This design was run with modified .lib files in place of the original ASAP7 PDK's. Gate delays, capacitances and power were changed (see the excerpt below), so these are not the results of the original ASAP7. The PDK's .lef, .gds and wire RC files are unchanged.

$ cat config.mk
export PLATFORM = asap7
export DESIGN_NAME = cap_check_pipe
export DESIGN_NICKNAME = d
export VERILOG_FILES = /design/src/rtl/cap_check_pkg.sv /design/src/rtl/cap_check_core.sv /design/src/rtl/cap_check_pipe.sv
export SDC_FILE = /design/constraint.sdc
export NUM_CORES = 1
export LEC_CHECK = 0
export BC_NLDM_LIB_FILES = /design/modified/asap7sc7p5t_AO_RVT_FF_nldm_211120.lib /design/modified/asap7sc7p5t_INVBUF_RVT_FF_nldm_220122.lib /design/modified/asap7sc7p5t_OA_RVT_FF_nldm_211120.lib /design/modified/asap7sc7p5t_SIMPLE_RVT_FF_nldm_211120.lib /design/modified/asap7sc7p5t_SEQ_RVT_FF_nldm_220123.lib
export BUFFER_PORTS_ARGS = -buffer_cell BUFx2_ASAP7_75t_R
export CORE_MARGIN = 1.2
export CORE_UTILIZATION = 50
export CORNER = BC
export CTS_CLUSTER_DIAMETER = 25
export CTS_CLUSTER_SIZE = 25
export DETAILED_ROUTE_END_ITERATION = 6
export PLACE_DENSITY = 0.73
export SLEW_MARGIN = 20
export SYNTH_ARGS = -nofsm -noshare
export SYNTH_HDL_FRONTEND = slang
export SYNTH_SLANG_ARGS = --single-unit
$ cat constraint.sdc
# times in ps, capacitances in fF
create_clock -name clk -period 1000 [get_ports clk]
set_input_delay 200 -clock clk [delete_from_list [all_inputs] [get_ports clk]]
set_output_delay 200 -clock clk [all_outputs]
set_load 0.5 [all_outputs]
$ cat src/rtl/cap_check_pkg.sv
// cap_check_pkg: cause codes, request/response types and access size helper for the capability checker
package cap_check_pkg;
    localparam logic [2:0] NONE   = 3'd0;
    localparam logic [2:0] TAG    = 3'd1;
    localparam logic [2:0] BOUNDS = 3'd2;
    localparam logic [2:0] PERM   = 3'd3;
    typedef struct packed {
        logic tag;
        logic need_load;
        logic need_store;
        logic need_exec;
        logic perm_load;
        logic perm_store;
        logic perm_exec;
    } cap_req;
    typedef struct packed {
        logic       ok;
        logic [2:0] cause;
    } cap_rsp;
    function automatic logic [3:0] size_mask(input logic [1:0] size);
        return (4'd1 << size) - 4'd1;
    endfunction
endpackage

$ cat src/rtl/cap_check_core.sv
// cap_check_core: combinational priority checker producing the tag/bounds/permission verdict
module cap_check_core
    import cap_check_pkg::*;
#(
    parameter int AW = 64
) (
    input  logic [AW:0] top,
    input  logic [AW:0] last,
    input  logic        below,
    input  cap_req      req,
    output cap_rsp      rsp
);
    logic       need;
    logic       lack;
    logic [2:0] cause;
    always_comb begin
        need = req.need_load | req.need_store | req.need_exec;
        lack = (req.need_load & ~req.perm_load) | (req.need_store & ~req.perm_store) |
               (req.need_exec & ~req.perm_exec);
        cause = !need ? NONE : !req.tag ? TAG : (below || last >= top) ? BOUNDS : lack ? PERM : NONE;
        rsp.ok = cause == NONE;
        rsp.cause = cause;
    end
endmodule

$ cat src/rtl/cap_check_pipe.sv
// cap_check_pipe: 2-stage capability access checker; fault record built only with CAP_CHECK_FAULT_LOG_EN
module cap_check_pipe
    import cap_check_pkg::*;
#(
    parameter int AW   = 64,
    parameter int ID_W = 4
) (
    input  logic            clk,
    input  logic            rst_n,
    input  logic            in_valid,
    output logic            in_ready,
    input  logic [ID_W-1:0] in_id,
    input  logic            cap_tag,
    input  logic [AW-1:0]   cap_base,
    input  logic [AW-1:0]   cap_length,
    input  logic [AW-1:0]   acc_addr,
    input  logic [1:0]      acc_size,
    input  logic            need_load,
    input  logic            need_store,
    input  logic            need_exec,
    input  logic            perm_load,
    input  logic            perm_store,
    input  logic            perm_exec,
    output logic            out_valid,
    input  logic            out_ready,
    output logic [ID_W-1:0] out_id,
    output logic            out_ok,
    output logic [2:0]      out_cause,
    output logic            fault_valid,
    output logic [2:0]      fault_cause,
    output logic [AW-1:0]   fault_addr,
    output logic [15:0]     fault_count,
    input  logic            fault_clear
);
    logic            adv;
    logic            s1_valid;
    logic            s1_below;
    logic [AW:0]     s1_top;
    logic [AW:0]     s1_last;
    logic [AW-1:0]   s1_addr;
    logic [AW-1:0]   out_addr;
    logic [ID_W-1:0] s1_id;
    cap_req          s1_req;
    cap_rsp          rsp;
    assign adv = !out_valid || out_ready;
    assign in_ready = adv;
    cap_check_core #(.AW(AW)) u_core (
        .top   (s1_top),
        .last  (s1_last),
        .below (s1_below),
        .req   (s1_req),
        .rsp   (rsp)
    );
    // Carry bit kept so a last byte past 2^AW compares above any top
    always_ff @(posedge clk or negedge rst_n) begin
        if (!rst_n) begin
            s1_valid <= 1'b0;
            s1_below <= 1'b0;
            s1_top <= '0;
            s1_last <= '0;
            s1_addr <= '0;
            s1_id <= '0;
            s1_req <= '0;
            out_valid <= 1'b0;
            out_id <= '0;
            out_ok <= 1'b0;
            out_cause <= NONE;
            out_addr <= '0;
        end else if (adv) begin
            s1_valid <= in_valid;
            s1_below <= acc_addr < cap_base;
            s1_top <= {1'b0, cap_base} + {1'b0, cap_length};
            s1_last <= {1'b0, acc_addr} + (AW+1)'(size_mask(acc_size));
            s1_addr <= acc_addr;
            s1_id <= in_id;
            s1_req <= '{tag: cap_tag, need_load: need_load, need_store: need_store,
                        need_exec: need_exec, perm_load: perm_load, perm_store: perm_store,
                        perm_exec: perm_exec};
            out_valid <= s1_valid;
            out_id <= s1_id;
            out_ok <= rsp.ok;
            out_cause <= rsp.cause;
            out_addr <= s1_addr;
        end
    end
`ifdef CAP_CHECK_FAULT_LOG_EN
    logic fire;
    assign fire = out_valid && out_ready && !out_ok;
    always_ff @(posedge clk or negedge rst_n) begin
        if (!rst_n || fault_clear) begin
            fault_valid <= 1'b0;
            fault_cause <= NONE;
            fault_addr <= '0;
            fault_count <= '0;
        end else if (fire) begin
            if (!fault_valid) begin
                fault_valid <= 1'b1;
                fault_cause <= out_cause;
                fault_addr <= out_addr;
            end
            if (fault_count != 16'hFFFF) fault_count <= fault_count + 16'd1;
        end
    end
`else
    logic unused_log;
    assign unused_log = ^{fault_clear, out_addr};
    assign fault_valid = 1'b0;
    assign fault_cause = NONE;
    assign fault_addr = '0;
    assign fault_count = '0;
`endif
endmodule

$ cat asap7_excerpts/config.mk
# Excerpt of asap7/config.mk
# A value set with ?= is a default, which the design's own settings replace.
export DONT_USE_CELLS          = *x1p*_ASAP7* *xp*_ASAP7*
export DONT_USE_CELLS          += SDF* ICG*
export IO_PLACER_H             ?= M4
export IO_PLACER_V             ?= M5
export PLACE_DENSITY ?= 0.60
export MIN_ROUTING_LAYER       ?= M2
export MIN_CLK_ROUTING_LAYER   ?= M4
export MAX_ROUTING_LAYER       ?= M7
$ cat asap7_excerpts/tech.lef
# Excerpt of asap7/lef/asap7_tech_1x_201209.lef
LAYER M1
  TYPE ROUTING ;
  DIRECTION VERTICAL ;
  PITCH 0.036 ;
  WIDTH 0.018 ;
END M1
LAYER M2
  TYPE ROUTING ;
  DIRECTION HORIZONTAL ;
  WIDTH 0.018 ;
  PITCH 0.045 0.036 ;
END M2
LAYER M3
  TYPE ROUTING ;
  DIRECTION VERTICAL ;
  PITCH 0.036 ;
  WIDTH 0.018 ;
END M3
LAYER M4
  TYPE ROUTING ;
  DIRECTION HORIZONTAL ;
  PITCH 0.048 ;
  WIDTH 0.024 ;
END M4
LAYER M5
  TYPE ROUTING ;
  DIRECTION VERTICAL ;
  PITCH 0.048 ;
  WIDTH 0.024 ;
END M5
LAYER M6
  TYPE ROUTING ;
  DIRECTION HORIZONTAL ;
  PITCH 0.064 ;
  WIDTH 0.032 ;
END M6
LAYER M7
  TYPE ROUTING ;
  DIRECTION VERTICAL ;
  PITCH 0.064 ;
  WIDTH 0.032 ;
  TYPE ROUTING ;
  DIRECTION VERTICAL ;
END M7
# Excerpt of asap7/lef/asap7sc7p5t_28_R_1x_220121a.lef
SITE asap7sc7p5t
  CLASS CORE ;
  SIZE 0.054 BY 0.270 ;
END asap7sc7p5t
$ cat asap7_excerpts/setRC.tcl
# Excerpt of asap7/setRC.tcl
# kohm/um and fF/um, for estimates until the routed wires are extracted.
set_layer_rc -layer M2 -resistance 4.62311E-02 -capacitance 1.84542E-01
set_layer_rc -layer M3 -resistance 3.63251E-02 -capacitance 1.53955E-01
set_layer_rc -layer M4 -resistance 2.03083E-02 -capacitance 1.89434E-01
set_layer_rc -layer M5 -resistance 1.93005E-02 -capacitance 1.71593E-01
set_layer_rc -layer M6 -resistance 1.18619E-02 -capacitance 1.76146E-01
set_layer_rc -layer M7 -resistance 1.25311E-02 -capacitance 1.47030E-01
set_wire_rc -signal -resistance 3.23151E-02 -capacitance 1.73323E-01
set_wire_rc -clock -resistance 5.13971E-02 -capacitance 1.44549E-01
$ cat asap7_excerpts/modified/cells.lib
/* modified .lib (not the original values) */
/* Excerpt of the modified library that the flow read. It holds, for a selection of cell families,
   the type with the most total area after synthesis (run 1). It also covers part of the worst setup
   path after layout (run 1). Some of that path's arcs have their delay table, with only the index
   points near the path's slews and loads. Of an arc's conditions, only those that set its delay on
   the path are kept. Further tables are examples, with their first few index points only. Units and
   nominal conditions, the same in each file, are given once. Other cells, attributes and tables are
   omitted. */
/* /design/modified/asap7sc7p5t_AO_RVT_FF_nldm_211120.lib (modified) */
library (asap7sc7p5t_AO_RVT_FF_nldm_211120) {
  delay_model : table_lookup;
  capacitive_load_unit (1,ff);
  leakage_power_unit : "1pW";
  time_unit : "1ps";
  voltage_unit : "1V";
  nom_voltage : 0.77;
  lu_table_template (delay_template_7x7_x1) {
    variable_1 : input_net_transition;
    variable_2 : total_output_net_capacitance;
  }
  cell (AO21x1_ASAP7_75t_R) {
    area : 0.08748;
    leakage_power () {
      value : 67.2524;
    }
    pin (Y) {
      direction : output;
      function : "(A1 * A2) + (B)";
    }
    pin (A1) {
      direction : input;
      capacitance : 0.502206;
    }
    pin (A2) {
      direction : input;
      capacitance : 0.51368;
    }
    pin (B) {
      direction : input;
      capacitance : 0.513915;
    }
  }
  cell (AO21x2_ASAP7_75t_R) {
    area : 0.10206;
    pin (Y) {
      direction : output;
      function : "(A1 * A2) + (B)";
      timing () {
        related_pin : "A2";
        timing_sense : positive_unate;
        timing_type : combinational;
        cell_rise (delay_template_7x7_x1) {
          index_1 ("5, 10, 20");
          index_2 ("1.44, 2.88");
          values ( \
            "14.6181, 17.0758", \
            "16.0784, 18.4973", \
            "18.6026, 21.0472" \
          );
        }
      }
    }
    pin (A1) {
      direction : input;
      capacitance : 0.501904;
    }
    pin (A2) {
      direction : input;
      capacitance : 0.514802;
    }
    pin (B) {
      direction : input;
      capacitance : 0.515007;
    }
  }
}
/* /design/modified/asap7sc7p5t_INVBUF_RVT_FF_nldm_220122.lib (modified) */
library (asap7sc7p5t_INVBUF_RVT_FF_nldm_211120) {
  lu_table_template (delay_template_7x7_x1) {
    variable_1 : input_net_transition;
    variable_2 : total_output_net_capacitance;
  }
  cell (BUFx2_ASAP7_75t_R) {
    area : 0.0729;
    leakage_power () {
      value : 65.2339;
    }
    pin (Y) {
      direction : output;
      function : "A";
      timing () {
        related_pin : "A";
        timing_sense : positive_unate;
        timing_type : combinational;
        cell_rise (delay_template_7x7_x1) {
          index_1 ("5, 10");
          index_2 ("1.44, 2.88, 5.76");
          values ( \
            "14.7579, 17.4177, 22.1339", \
            "16.5312, 19.1842, 23.9033" \
          );
        }
      }
    }
    pin (A) {
      direction : input;
      capacitance : 0.473174;
    }
  }
  cell (INVx1_ASAP7_75t_R) {
    area : 0.04374;
    leakage_power () {
      value : 15.6558;
    }
    pin (Y) {
      direction : output;
      function : "!A";
      timing () {
        related_pin : "A";
        timing_sense : negative_unate;
        timing_type : combinational;
        cell_rise (delay_template_7x7_x1) {
          index_1 ("10, 20, 40");
          index_2 ("0.72, 1.44, 2.88");
          values ( \
            "7.5389, 10.0005, 14.3505", \
            "9.90243, 13.1722, 18.3247", \
            "13.2042, 17.5403, 24.4424" \
          );
        }
      }
    }
    pin (A) {
      direction : input;
      capacitance : 0.690553;
    }
  }
}
/* /design/modified/asap7sc7p5t_OA_RVT_FF_nldm_211120.lib (modified) */
library (asap7sc7p5t_OA_RVT_FF_nldm_211120) {
  lu_table_template (delay_template_7x7_x1) {
    variable_1 : input_net_transition;
    variable_2 : total_output_net_capacitance;
  }
  cell (OA211x2_ASAP7_75t_R) {
    area : 0.11664;
    leakage_power () {
      value : 88.9947;
    }
    pin (Y) {
      direction : output;
      function : "(A1 * B * C) + (A2 * B * C)";
    }
    pin (A1) {
      direction : input;
      capacitance : 0.422109;
    }
    pin (A2) {
      direction : input;
      capacitance : 0.444927;
    }
    pin (B) {
      direction : input;
      capacitance : 0.340873;
    }
    pin (C) {
      direction : input;
      capacitance : 0.348864;
    }
  }
  cell (OA21x2_ASAP7_75t_R) {
    area : 0.10206;
    pin (Y) {
      direction : output;
      function : "(A1 * B) + (A2 * B)";
      timing () {
        related_pin : "A1";
        timing_sense : positive_unate;
        timing_type : combinational;
        cell_rise (delay_template_7x7_x1) {
          index_1 ("10, 20, 40, 80");
          index_2 ("1.44, 2.88");
          values ( \
            "18.2899, 20.9969", \
            "21.2865, 23.9656", \
            "25.6785, 28.4247", \
            "31.508, 34.2914" \
          );
        }
      }
    }
    pin (A1) {
      direction : input;
      capacitance : 0.482318;
    }
    pin (A2) {
      direction : input;
      capacitance : 0.505822;
    }
    pin (B) {
      direction : input;
      capacitance : 0.49633;
    }
  }
}
/* /design/modified/asap7sc7p5t_SIMPLE_RVT_FF_nldm_211120.lib (modified) */
library (asap7sc7p5t_SIMPLE_RVT_FF_nldm_250407) {
  lu_table_template (delay_template_7x7) {
    variable_1 : input_net_transition;
    variable_2 : total_output_net_capacitance;
  }
  power_lut_template (power_template_7x7) {
    variable_1 : input_transition_time;
    variable_2 : total_output_net_capacitance;
  }
  cell (AND2x2_ASAP7_75t_R) {
    area : 0.08748;
    cell_leakage_power : 36.5558;
    leakage_power () {
      value : 36.5558;
    }
    pin (Y) {
      direction : output;
      function : "(A * B)";
      internal_power () {
        related_pin : "B";
        rise_power (power_template_7x7) {
          index_1 ("5, 10");
          index_2 ("1.44, 2.88");
          values ( \
            "0.404232, 0.417731", \
            "0.398119, 0.409919" \
          );
        }
      }
    }
    pin (A) {
      direction : input;
      capacitance : 0.639046;
    }
    pin (B) {
      direction : input;
      capacitance : 0.652022;
    }
  }
  cell (AND4x1_ASAP7_75t_R) {
    area : 0.10206;
    pin (Y) {
      direction : output;
      function : "(A * B * C * D)";
      timing () {
        related_pin : "D";
        timing_sense : positive_unate;
        timing_type : combinational;
        cell_rise (delay_template_7x7) {
          index_1 ("10, 20, 40");
          index_2 ("1.44, 2.88, 5.76");
          values ( \
            "35.5312, 42.3984, 54.3239", \
            "37.0076, 43.8695, 55.8005", \
            "39.1483, 46.1232, 58.1737" \
          );
        }
      }
    }
    pin (A) {
      direction : input;
      capacitance : 0.743077;
    }
    pin (B) {
      direction : input;
      capacitance : 0.693661;
    }
    pin (C) {
      direction : input;
      capacitance : 0.691685;
    }
    pin (D) {
      direction : input;
      capacitance : 0.711963;
    }
  }
  cell (FAx1_ASAP7_75t_R) {
    area : 0.20412;
    pin (CON) {
      direction : output;
      function : "(!A * !B) + (!A * !CI) + (!B * !CI)";
      timing () {
        related_pin : "CI";
        timing_sense : negative_unate;
        timing_type : combinational;
        when : "(A * !B)";
        cell_fall (delay_template_7x7) {
          index_1 ("10, 20, 40");
          index_2 ("0.72, 1.44, 2.88");
          values ( \
            "13.0605, 16.2776, 22.554", \
            "16.1125, 19.4312, 25.7247", \
            "20.2196, 24.5945, 31.9918" \
          );
        }
      }
    }
    pin (SN) {
      direction : output;
      function : "(A * B * !CI) + (A * !B * CI) + (!A * B * CI) + (!A * !B * !CI)";
    }
    pin (A) {
      direction : input;
      capacitance : 1.81852;
    }
    pin (B) {
      direction : input;
      capacitance : 1.99536;
    }
    pin (CI) {
      direction : input;
      capacitance : 1.46965;
    }
  }
  cell (MAJx2_ASAP7_75t_R) {
    area : 0.13122;
    cell_leakage_power : 60.8962;
    leakage_power () {
      value : 60.8962;
    }
    pin (Y) {
      direction : output;
      function : "(A * B) + (A * C) + (B * C)";
    }
    pin (A) {
      direction : input;
      capacitance : 0.587479;
    }
    pin (B) {
      direction : input;
      capacitance : 1.11312;
    }
    pin (C) {
      direction : input;
      capacitance : 0.958583;
    }
  }
  cell (NAND2x1_ASAP7_75t_R) {
    area : 0.08748;
    cell_leakage_power : 57.688;
    leakage_power () {
      value : 57.688;
    }
    pin (Y) {
      direction : output;
      function : "(!A) + (!B)";
      timing () {
        related_pin : "A";
        timing_sense : negative_unate;
        timing_type : combinational;
        cell_rise (delay_template_7x7) {
          index_1 ("5, 10, 20");
          index_2 ("0.72, 1.44");
          values ( \
            "7.13454, 8.97662", \
            "8.64246, 10.4955", \
            "11.3108, 13.5156" \
          );
        }
      }
    }
    pin (A) {
      direction : input;
      capacitance : 1.03582;
    }
    pin (B) {
      direction : input;
      capacitance : 1.03733;
    }
  }
  cell (NOR2x1_ASAP7_75t_R) {
    area : 0.08748;
    cell_leakage_power : 35.3221;
    leakage_power () {
      value : 35.3221;
    }
    pin (Y) {
      direction : output;
      function : "(!A * !B)";
      timing () {
        related_pin : "A";
        timing_sense : negative_unate;
        timing_type : combinational;
        cell_rise (delay_template_7x7) {
          index_1 ("5, 10, 20");
          index_2 ("0.72, 1.44");
          values ( \
            "8.10003, 10.3552", \
            "9.55497, 11.8821", \
            "11.4294, 14.204" \
          );
        }
      }
    }
    pin (A) {
      direction : input;
      capacitance : 1.03497;
    }
    pin (B) {
      direction : input;
      capacitance : 1.04898;
    }
  }
  cell (OR3x1_ASAP7_75t_R) {
    area : 0.08748;
    cell_leakage_power : 29.1227;
    leakage_power () {
      value : 29.1227;
    }
    pin (Y) {
      direction : output;
      function : "(A) + (B) + (C)";
      timing () {
        related_pin : "A";
        timing_sense : positive_unate;
        timing_type : combinational;
        cell_rise (delay_template_7x7) {
          index_1 ("5, 10, 20");
          index_2 ("0.72, 1.44");
          values ( \
            "11.7829, 14.238", \
            "13.4428, 15.901", \
            "15.71, 18.2036" \
          );
        }
      }
    }
    pin (A) {
      direction : input;
      capacitance : 0.522956;
    }
    pin (B) {
      direction : input;
      capacitance : 0.49055;
    }
    pin (C) {
      direction : input;
      capacitance : 0.517014;
    }
  }
  cell (TIEHIx1_ASAP7_75t_R) {
    area : 0.04374;
    cell_leakage_power : 0.527556;
    leakage_power () {
      value : 0.527556;
    }
    pin (H) {
      direction : output;
      function : "1";
    }
  }
  cell (XNOR2x1_ASAP7_75t_R) {
    area : 0.17496;
    pin (Y) {
      direction : output;
      function : "(A * B) + (!A * !B)";
      timing () {
        related_pin : "B";
        timing_sense : positive_unate;
        timing_type : combinational;
        when : "A";
        cell_rise (delay_template_7x7) {
          index_1 ("20, 40, 80");
          index_2 ("0.72, 1.44, 2.88");
          values ( \
            "17.3089, 18.7949, 21.3226", \
            "19.9101, 21.4245, 24.0051", \
            "23.6656, 25.223, 27.8892" \
          );
        }
      }
    }
    pin (A) {
      direction : input;
      capacitance : 1.66441;
    }
    pin (B) {
      direction : input;
      capacitance : 1.68225;
    }
  }
  cell (XOR2x2_ASAP7_75t_R) {
    area : 0.16038;
    cell_leakage_power : 64.6652;
    leakage_power () {
      value : 64.6652;
    }
    pin (Y) {
      direction : output;
      function : "(A * !B) + (!A * B)";
      internal_power () {
        related_pin : "B";
        rise_power (power_template_7x7) {
          index_1 ("5, 10");
          index_2 ("1.44, 2.88, 5.76");
          values ( \
            "0.827001, 0.835638, 0.849889", \
            "0.81917, 0.829553, 0.840829" \
          );
        }
      }
    }
    pin (A) {
      direction : input;
      capacitance : 0.985868;
    }
    pin (B) {
      direction : input;
      capacitance : 1.07092;
    }
  }
}
/* /design/modified/asap7sc7p5t_SEQ_RVT_FF_nldm_220123.lib (modified) */
library (asap7sc7p5t_SEQ_RVT_FF_nldm_220123) {
  lu_table_template (delay_template_7x7) {
    variable_1 : input_net_transition;
    variable_2 : total_output_net_capacitance;
  }
  power_lut_template (passive_power_template_7x1) {
    variable_1 : input_transition_time;
  }
  cell (DFFASRHQNx1_ASAP7_75t_R) {
    area : 0.37908;
    leakage_power () {
      value : 165.884;
    }
    pin (QN) {
      direction : output;
      function : "IQN";
      timing () {
        related_pin : "CLK";
        timing_sense : non_unate;
        timing_type : rising_edge;
        cell_rise (delay_template_7x7) {
          index_1 ("5, 10, 20");
          index_2 ("0.72, 1.44, 2.88");
          values ( \
            "45.0716, 49.3805, 56.4926", \
            "46.92, 51.2412, 58.3567", \
            "50.2235, 54.5452, 61.6601" \
          );
        }
      }
    }
    pin (CLK) {
      direction : input;
      capacitance : 0.533341;
      internal_power () {
        when : "(!D * !RESETN * !SETN * !QN)";
        rise_power (passive_power_template_7x1) {
          index_1 ("5, 10, 20");
          values ( \
            "0.304395, 0.299991, 0.295725" \
          );
        }
      }
    }
    pin (D) {
      direction : input;
      capacitance : 0.660835;
    }
    pin (RESETN) {
      direction : input;
      capacitance : 0.851084;
    }
    pin (SETN) {
      direction : input;
      capacitance : 1.23433;
    }
    ff (IQN,IQNN) {
      clear : "!SETN";
      clocked_on : "CLK";
      next_state : "!D";
      preset : "!RESETN";
    }
  }
}
(results with the modified .lib)
# Use of the excerpt's cells after synthesis (run 1)
[synth_cell_usage]
columns = ["cell_type", "count", "total_area_um2"]
rows = [
  ["DFFASRHQNx1", 151, 57.241],
  ["XOR2x2", 131, 21.010],
  ["AND2x2", 218, 19.071],
  ["AO21x1", 206, 18.021],
  ["MAJx2", 119, 15.615],
  ["BUFx2", 193, 14.070],
  ["INVx1", 172, 7.523],
  ["AND4x1", 63, 6.430],
  ["NAND2x1", 69, 6.036],
  ["NOR2x1", 62, 5.424],
  ["OA211x2", 42, 4.899],
  ["OA21x2", 47, 4.797],
  ["OR3x1", 24, 2.100],
  ["FAx1", 3, 0.612],
  ["XNOR2x1", 1, 0.175],
  ["AO21x2", 1, 0.102],
  ["TIEHIx1", 1, 0.044],
  ["other types (30)", 404, 54.529],
  ["all cells", 1907, 237.698],
]

# Worst setup path after layout (run 1), arc by arc
# Extracted parasitics: loads include the wires, and delays are computed at the effective capacitance, not at the whole load.
[layout_path_start]
path_type = "input-to-reg"
input_arrival_ps = 200.0
[layout_arcs]
columns = ["cell_type", "arc", "edge_in_out", "wire_delay_in_ps", "input_transition_ps", "fanout", "output_load_fF", "cell_delay_ps"]
rows = [
  ["BUFx2", "A->Y", "rise->rise", 0.0, 0.1, 4, 4.90, 18.6],
  ["OA21x2", "A1->Y", "rise->rise", 0.3, 21.1, 2, 2.07, 22.7],
  ["FAx1", "CI->CON", "rise->fall", 0.1, 11.4, 1, 0.76, 13.6],
  ["INVx1", "A->Y", "fall->rise", 0.0, 21.0, 1, 1.54, 13.7],
  ["FAx1", "CI->CON", "rise->fall", 0.1, 16.7, 3, 2.51, 23.0],
  ["INVx1", "A->Y", "fall->rise", 0.2, 34.8, 2, 1.40, 16.2],
  ["AND5x1", "B->Y", "rise->rise", 0.1, 19.5, 11, 12.92, 87.5],
  ["AND4x2", "B->Y", "rise->rise", 5.0, 123.5, 4, 7.15, 74.5],
  ["AND2x4", "B->Y", "rise->rise", 2.6, 46.3, 3, 2.92, 31.4],
  ["AND4x1", "D->Y", "rise->rise", 0.3, 13.2, 2, 2.07, 39.0],
  ["AND4x1", "D->Y", "rise->rise", 0.2, 27.0, 3, 2.91, 44.7],
  ["AND4x1", "D->Y", "rise->rise", 0.3, 33.7, 2, 2.46, 43.2],
  ["AND5x1", "E->Y", "rise->rise", 0.6, 30.8, 1, 1.75, 49.1],
  ["XNOR2x1", "B->Y", "rise->rise", 0.1, 25.8, 1, 0.67, 17.9],
  ["AO21x2", "A2->Y", "rise->rise", 0.1, 15.1, 1, 0.71, 16.1],
]
[layout_path_end]
t_arrival_ps = 721.2
t_required_ps = 1043.9
slack_ps = 322.8

(results with the modified .lib)
==> reports/summary.txt, run 1 <==
Status: finished with violations
Failing checks: slew limit
Detailed Route Iter0 Violations: 439
Clk buf depth: 2
Rows: 80
# Post-CTS Setup Buffers: 0
Final hold violations: 0
Prevailing post-synth register cell: DFFASRHQNx1
Antenna Cells: 0
Initial core utilization: 50.7%
VDD IR max: 2540 uV
DP Cell Count: 2322
# resized after CTS: 0
Cell Area, Synth: 238 um^2
Static leakage: 93.1 nW
Cells along the critical path: BUFx2 > OA21x2 > FAx1 > INVx1 > FAx1 > INVx1 > AND5x1 > AND4x2 > AND2x4 > AND4x1 > AND4x1 > AND4x1 > AND5x1 > XNOR2x1 > AO21x2
Reg2reg setup slack: 464 ps
Cts hold-fix bufs: 0
Finish-stage setup viols: 0
Max-Cap Viols: 0
Worst hold path type: register to register
Setup_tns: 0 ps
Core Region: 469 um^2
Share of layout cells above drive strength 1: 44.8%
CP max stage delay: 88 ps
Clk root buf: BUFx8
Filler cells: 2461
Synth warn: 1
Syn Inst Count: 1907
Via count: 17800
Largest net degree at the start of global routing: 122
Async SR Flop Fraction: 100%
Via density: 7.57
Nature of the critical path startpoint: input pin
Buffers on Ports: 217
Final GP Congestion: 0.588
Final Util: 55.9%
Syn_area_per_cell: 0.125 um^2
Yosys reg bits: 151
Most numerous cell on the critical path: AND4x1
Clock Skew: 5.02 ps
Pre-CTS setup slack: 266 ps
Top cells by area, synth: DFFASRHQNx1 24%, XOR2x2 8.8%, AND2x2 8.0%, XNOR2x2 8.0%, AO21x1 7.6%
CTS Buf Count: 17
Setup CP Type: input pin to register
Final Instance Count excl. Fillers: 2355
Commonest cells post-synth: 218 x AND2x2, 206 x AO21x1, 193 x BUFx2, 172 x INVx1, 151 x DFFASRHQNx1
Final Slew Violations: 60
Area delta synth->final: 10.4%
First-pass GRT wire length: 8620 um
RSZ-0062 raised after global routing: no
Worst-Skew Late Latency: 65 ps
CP Data Arrival Time: 721 ps
Setup crit end kind: register
Worst-path clk slew: 11 ps
Peak Freq: 1480 MHz
Yosys top cell by area: DFFASRHQNx1
Via count of the first global-routing pass: 16700
Sequential-to-total area share from yosys stat: 24.1%
WP data required: 1044 ps
CTS tree: done
Htree depth: 4
CTS sink count: 151
Area share of the largest cell type after synthesis: 24.1%
Die Wd: 24.2 um
Nets@finish: 2396
Total Power: 939 uW
Die Area: 586 um^2
Crit path time final: 677 ps
Synth unique cells: 47
Fin worst setup slack: 323 ps
Gr ovfl total: 0
DRC: 0
Die Y: 24.2 um
Drt total wl: 5690 um
Least-Margin Pin Slew: 416 ps
Gr usage total: 11.4%
Crit path max fanout: 11
Pwr/cell area: 3580 nW/um^2
DR pass1 iterations: 4
Ports: 304
Worst path slowest cell: AND5x1
Period utilization: 67.7%
Rel. slew slack: -29.9%
DP HPWL: 4700 um
Top-count cell post-synth: AND2x2
Avg WL per Cell: 2.42 um
Number of routed nets with antenna violations: 0
==> kinds of logic (layout without fill, tap and decap cells) <==
group / Yosys count / in the layout / synth area share (%)
flip-flops: 151 / 151 / 24.1
adder cells (fa/ha/maj): 122 / 122 / 6.83
other: 2 / 236 / 0.0368
buffers and inverters: 372 / 426 / 9.38
XOR/XNOR: 250 / 250 / 16.9
AND/OR/NAND/NOR: 569 / 569 / 22.1
AO/OA/AOI/OAI: 441 / 441 / 20.7
==> where the power goes <==
group	switching [mW]	internal, mW	leakage [nW]
combinational	0.186	0.192	72.7
sequential	0.0402	0.230	15.4
clock	0.112	0.178	4.99
==> worst paths after layout <==
path / start / end / cells past startpoint
max: acc_size[1] / s1_last[61] / 15
min: s1_req[2] / s1_req[2] / 1
max reg2reg: out_valid / s1_top[0] / 5
min reg2reg: s1_req[2] / s1_req[2] / 1
max in group asynchronous: rst_n / s1_last[48] / 3
min in group asynchronous: rst_n / out_id[0] / 1
==> critical path: cells and delay by family <==
kind	cells	cell delay (ps)
xor+xnor	1	18
compound gates	2	39
buf+inv	3	48
simple gates	7	369
fa+ha+maj	2	37
==> per-layer routing <==
metal | GRT usage, % | wire, um | share of wire [%] | vias to the layer above
M1 | - | - | - | 6741
M6 | 0 | 0 | 0 | 0
M5 | 3.47 | 270 | 4.7 | 0
M7 | 0 | 0 | 0 | -
M3 | 24.0 | 2820 | 49 | 1138
M2 | 24.8 | 2020 | 35 | 9759
M4 | 3.33 | 585 | 10 | 187
==> state kept, by name (all words and copies together) (netlist names), 2 cells and up <==
| register | flops |
|---|---|
| s1_id | 4 |
| out_cause | 2 |
| s1_top | 65 |
| s1_last | 65 |
| out_id | 4 |
| s1_req | 7 |
==> metrics by stage <==
stage / instance area [um^2] / hold slack [ps]
2_1_floorplan: 248 / 42.0
6_report: 262 / 44.4
4_1_cts: 262 / 44.2
3_5_place_dp: 254 / 43.9
5_1_grt: 262 / 45.3
3_3_place_gp: 254 / 43.2
==> layout by cell type, fill, tap and decap left out, types with 85 or more instances in the layout <==
cell type,synthesis,layout
XOR2x2,131,131
DFFASRHQNx1,151,151
TIELOx1,1,85
INVx1,172,171
XNOR2x2,118,118
AND2x2,218,218
TIEHIx1,1,151
MAJx2,119,119
BUFx2,193,216
AO21x1,206,206
==> layout make-up <==
cell class / instances / area (um^2) / share of cell area, %
Inverter: 172 / 7.55 / 2.88
Tie cell: 236 / 10.3 / 3.93
Tap cell: 160 / 4.67 / 1.78
Timing Repair Buffer: 223 / 16.9 / 6.44
Sequential cell: 151 / 57.2 / 21.8
Clock inverter: 11 / 1.43 / 0.545
Multi-Input combinational cell: 1382 / 158 / 60.3
Clock buffer: 20 / 6.09 / 2.32
(Power assumes the default switching activity.)
==> run 2: changes to the inputs <==
Settings changed: ABC_AREA set to 1, PLACE_DENSITY 0.73 to 0.75.
Clock period 1000 ps to 620 ps, I/O delays scaled along.
(results with the modified .lib)
==> run 2 against run 1 <==
  * The run now ends clean
  * Routed wire length rose by 15%
  * Die area rose by 14%
  * Register-to-register slack got worse by 240 ps
  * Via count rose by 15%
  * Global-route usage rose by 0.33 points
  * Worst hold slack got worse by 3.1 ps
  * Power rose by 80%
  * Setup slack got worse by 130 ps
  * Highest routed layer unchanged
==> reports/summary.txt, run 2 <==
Final hold violations: 0
Status: finished clean
Yosys top cell by area: DFFASRHQNx1
Drt total wl: 6540 um
Buffers on Ports: 217
Peak Freq: 2350 MHz
Async SR Flop Fraction: 100%
Synth unique cells: 48
Final GP Congestion: 0.594
Core Region: 542 um^2
DP HPWL: 5680 um
Top-count cell post-synth: INVx1
Share of layout cells above drive strength 1: 26.1%
CTS sink count: 151
Setup CP Type: input pin to register
Clock Skew: 7.92 ps
# Post-CTS Setup Buffers: 0
Synth warn: 1
Crit path max fanout: 4
Prevailing post-synth register cell: DFFASRHQNx1
CTS tree: done
Static leakage: 111 nW
Nature of the critical path startpoint: input pin
Sequential-to-total area share from yosys stat: 20.9%
Clk buf depth: 2
Avg WL per Cell: 2.23 um
CP Data Arrival Time: 467 ps
Clk root buf: BUFx8
Setup crit end kind: register
Rel. slew slack: 14.8%
Yosys reg bits: 151
Number of routed nets with antenna violations: 0
Detailed Route Iter0 Violations: 295
Via count of the first global-routing pass: 19400
Area share of the largest cell type after synthesis: 20.9%
Worst-path clk slew: 13 ps
Worst-Skew Late Latency: 68 ps
Gr usage total: 11.8%
First-pass GRT wire length: 9970 um
Die Y: 25.8 um
Most common cell after layout, fill and taps aside: INVx1
Filler cells: 2889
Die Wd: 25.8 um
Setup_tns: 0 ps
Gr ovfl total: 0
Worst hold path type: register to register
Rows: 86
Syn_area_per_cell: 0.113 um^2
RSZ-0062 raised after global routing: no
Least-Margin Pin Slew: 273 ps
VDD IR max: 3430 uV
Period utilization: 68.7%
Via count: 20600
DR pass1 iterations: 4
Cell Area, Synth: 274 um^2
Via density: 7.03
Top cells by area, synth: DFFASRHQNx1 21%, NAND2x1 11%, XOR2x2 9.8%, NOR2x1 9.3%, INVx1 6.5%
WP data required: 661 ps
WHS: 41.2 ps
Final Slew Violations: 0
Area delta synth->final: 10.1%
Largest net degree at the start of global routing: 106
Nets@finish: 2955
Htree depth: 4
DRC: 0
Commonest cells post-synth: 405 x INVx1, 339 x NAND2x1, 291 x NOR2x1, 173 x AO21x1, 167 x XOR2x2
Regs by FF count: s1_last x65, s1_top x65, s1_req x7
Die Area: 665 um^2
Max-Cap Viols: 0
Crit path time final: 426 ps
Most frequent cells in the layout: 404 x INVx1, 339 x NAND2x1, 290 x NOR2x1, 216 x BUFx2, 173 x AO21x1
Ports: 304
Syn Inst Count: 2420
CTS Buf Count: 17
Cts hold-fix bufs: 0
Initial core utilization: 50.5%
Pwr/cell area: 5610 nW/um^2
Antenna Cells: 0
Finish-stage setup viols: 0
# resized after CTS: 0
## run 2: changes by cell type after synthesis, moves of 52 or more
cell	delta
AND2x2	-177
INVx1	+233
NOR2x1	+229
AOI21x1	+96
NAND2x1	+270
OAI21x1	+124
MAJx2	-83
BUFx2	-57
XNOR2x2	-64
AND4x1	-52
## run 2: metal layers
layer | wire (um) | GRT usage (%) | vias to the layer above
M7 | 0 | 0 | -
M3 | 3180 | 23.9 | 1377
M4 | 811 | 3.24 | 235
M2 | 2230 | 26.2 | 11100
M5 | 319 | 3.91 | 0
M6 | 0 | 0 | 0
M1 | - | - | 7903
## run 2: final timing paths
kind | cells past startpoint | to | startpoint | slack [ps]
worst min register to register | 1 | out_valid | s1_valid | 41
min in group asynchronous | 1 | s1_id[3] | rst_n | 69
max in group asynchronous | 2 | s1_last[38] | rst_n | 399
worst min-delay path | 1 | out_valid | s1_valid | 41
worst max-delay path | 17 | s1_last[48] | acc_size[1] | 194
worst max register to register | 7 | out_ok | out_valid | 220
## run 2: worst max-delay path, cell delays in order
cell     delay [ps]
BUFx2            17
OR2x2            23
AND2x2           25
FAx1             18
INVx1            13
FAx1             32
NOR2x2           26
NAND2x2          19
INVx4            10
AND3x1           27
NAND2x1          16
NOR2x1           22
NAND2x1          21
NOR2x1           24
NAND2x1          13
XOR2x2           21
OAI21x1           9
## run 2: kinds of logic after synthesis
logic type / after synthesis / share of synthesized area [%]
DFF: 151 / 20.9
and+or+nand+nor: 881 / 30.7
other: 2 / 0.0320
AOI/OAI and AO/OA: 539 / 21.4
xor gates and xnor gates: 235 / 13.8
adders and majority gates: 39 / 1.95
buffers and inverters: 573 / 11.2
## run 2: final cells by class
class	count	area, um^2	share of cell area [%]
flip-flops and latches	151	57.2	19.0
multi-input cells	1694	186	61.7
repair buffers	222	16.5	5.46
clock buffers	22	6.62	2.20
inverters	420	18.7	6.21
clock inverters	10	1.11	0.368
tie cells	236	10.3	3.43
well taps	172	5.02	1.66
## run 2: metrics by stage
| stage | cells | area (um^2) | setup slack [ps] | utilization (%) | total power, mW |
|---|---|---|---|---|---|
| 2_1_floorplan | 2654 | 284 | 187 | - | 1.07 |
| 3_3_place_gp | 2895 | 294 | 140 | 54.2 | 1.19 |
| 3_5_place_dp | 2895 | 294 | 136 | 54.2 | 1.20 |
| 4_1_cts | 2927 | 301 | 198 | 55.6 | 1.69 |
| 5_1_grt | 2927 | 301 | 186 | 55.6 | 1.75 |
| 6_report | 2927 | 301 | 194 | 55.6 | 1.69 |
## run 2: report_power, final
group	internal, mW	switching [mW]	total (mW)	leakage (nW)
Clock	0.308	0.183	0.491	5.33
Sequential	0.371	0.0813	0.452	15.4
Combinational	0.318	0.430	0.748	90.0
Total	0.997	0.694	1.69	111
==> run 3: changes to the inputs <==
Settings changed: PLACE_DENSITY 0.75 to 0.73.
Clock period 620 ps to 400 ps, I/O delays scaled along.
(results with the modified .lib)
==> run 3 against run 2 <==
  * Power increased by 55%
  * Clock power grew 55%
  * Non-clock buffer count up 37
  * Clock skew is 0.18 ps lower
  * Core utilization grew 0.58 points
  * Worst hold slack worse by 18 ps
  * Cell area grew 1.0%
  * Die area unchanged
==> reports/summary.txt, run 3 (synthesis results as in run 2) <==
Status: finished clean
Hold Path End: s1_id[1]
Drt total wl: 6740 um
Worst path slowest cell: FAx1
Final Instance Count excl. Fillers: 2964
Hold Path Cell Cnt: 2
Crit path max fanout: 3
DRC: 0
Number of routed nets with antenna violations: 0
CTS sink count: 151
Reg2Reg Depth: 13
Max-Cap Viols: 0
Worst-path clk slew: 12 ps
Final Util: 56.2%
Final GP Congestion: 0.604
Area delta synth->final: 11.3%
Worst hold path type: input pin to register
Cts hold-fix bufs: 0
Clk buf depth: 2
Setup crit end kind: register
Htree depth: 4
Most numerous cell on the critical path: NAND2x1
Part of the power in the clock network: 29.0%
Die Wd: 25.8 um
DR pass1 iterations: 4
Worst-Skew Late Latency: 71 ps
Power share of the sequential group: 26.7%
CP Data Arrival Time: 388 ps
Via density: 7.06
Crit path launch: acc_size[1]
Most frequent cells in the layout: 404 x INVx1, 339 x NAND2x1, 290 x NOR2x1, 216 x BUFx2, 173 x AO21x1
Reg-to-Reg End: out_cause[0]
CP max stage delay: 29 ps
DP HPWL: 5870 um
CTS Buf Count: 17
Cells along the critical path: BUFx2 > OR2x2 > AND2x2 > FAx1 > INVx1 > FAx1 > NOR2x2 > NAND2x2 > INVx4 > AND3x1 > NAND2x1 > NOR2x1 > NAND2x1 > NOR2x1 > NAND2x1 > XOR2x2 > OAI21x1
Largest net degree at the start of global routing: 80
Gr ovfl total: 0
Clk root buf: BUFx8
Crit path time final: 343 ps
Static leakage: 114 nW
VDD IR max: 4920 uV
Die Y: 25.8 um
Finish-stage setup viols: 0
P_sw: 1.07 mW
P_int: 1.56 mW
Least-Margin Pin Slew: 264 ps
# resized after CTS: 0
Core Region: 542 um^2
Most common cell after layout, fill and taps aside: INVx1
Worst flop-to-flop path startpoint: s1_top[48]
Worst Hold Launch: in_id[1]
Ports: 304
Via count: 20900
Rel. slew slack: 17.4%
RSZ-0062 raised after global routing: no
Reg2reg setup slack: 126 ps
DP Area: 297 um^2
Regs by FF count: s1_last x65, s1_top x65, s1_req x7
Via count of the first global-routing pass: 19400
Nets@finish: 2992
Gr usage total: 12.0%
Buffers on Ports: 217
Share of layout cells above drive strength 1: 27.0%
Design area: 305 um^2
Period utilization: 85.7%
Filler cells: 2926
Nature of the critical path startpoint: input pin
Rows: 86
Setup CP Type: input pin to register
Avg WL per Cell: 2.27 um
Detailed Route Iter0 Violations: 344
Initial core utilization: 50.5%
Final hold violations: 0
WP data required: 445 ps
Switching Fraction: 40.7%
Pwr/cell area: 8630 nW/um^2
Die Area: 665 um^2
Final Slew Violations: 0
Combinational Power Share: 44.2%
Antenna Cells: 0
# Post-CTS Setup Buffers: 0
DP Cell Count: 2932
CTS tree: done
Clock Skew: 7.74 ps
Peak Freq: 2920 MHz
First-pass GRT wire length: 10200 um
==> run 3: cell count changes in the layout (fill, tap and decap cells not counted) <==
cell          delta
INVx2            -2
INVx5            -1
BUFx6f           +2
BUFx3           +39
CKINVDCx5p33     -1
==> run 3: final cells by class <==
type	count	area (um^2)	area share, %
clock buffers	26	6.97	2.29
multi-input cells	1694	186	61.0
inverters	420	18.7	6.14
clock inverters	6	0.569	0.187
repair buffers	259	19.8	6.51
well taps	172	5.02	1.65
tie cells	236	10.3	3.39
flip-flops and latches	151	57.2	18.8
==> run 3: worst max-delay path by stage <==
stage                       end  slack (ps)  cells past startpoint
detailed placement  s1_last[44]          -6                     17
global placement    s1_last[44]          -5                     17
global route        s1_last[44]          49                     17
CTS                 s1_last[44]          58                     17
floorplan           s1_last[44]          11                     16
finish              s1_last[48]          57                     17
==> run 3: per-stage QoR <==
| step | hold slack, ps | setup TNS, ps | setup slack, ps | power, mW |
|---|---|---|---|---|
| floorplan | 43.6 | 0 | 10.8 | 1.66 |
| global placement | 44.4 | -13.4 | -4.66 | 1.85 |
| detailed placement | 44.7 | -20.6 | -5.54 | 1.87 |
| CTS | 22.7 | 0 | 57.5 | 2.63 |
| global route | 21.9 | 0 | 48.7 | 2.71 |
| finish | 23.5 | 0 | 57.3 | 2.63 |
==> run 3: power by group through the flow <==
stage	Sequential [mW]	Clock (mW)	Combinational (mW)
global placement	0.708	0	1.14
CTS	0.701	0.765	1.16
global route	0.709	0.786	1.22
floorplan	0.688	0	0.974
finish	0.703	0.763	1.16
detailed placement	0.709	0	1.16
==> run 3: critical path: cells and delay by family <==
kind	cells	cell delay (ps)
compound gates	1	9
simple gates	10	190
xor+xnor	1	22
buf+inv	3	36
fa+ha+maj	2	46
==> run 3: routing by layer <==
layer  GRT usage [%]  vias up  share of wire (%)  wire length [um]
M1                 -     7979                  -                 -
M2              27.8    11300                 35              2370
M3              24.4     1438                 49              3280
M4              3.12      228                 12               804
M5              3.36        4                4.2               283
M6           0.00928        2                  0                 0
M7            0.0167        -              0.015                 1
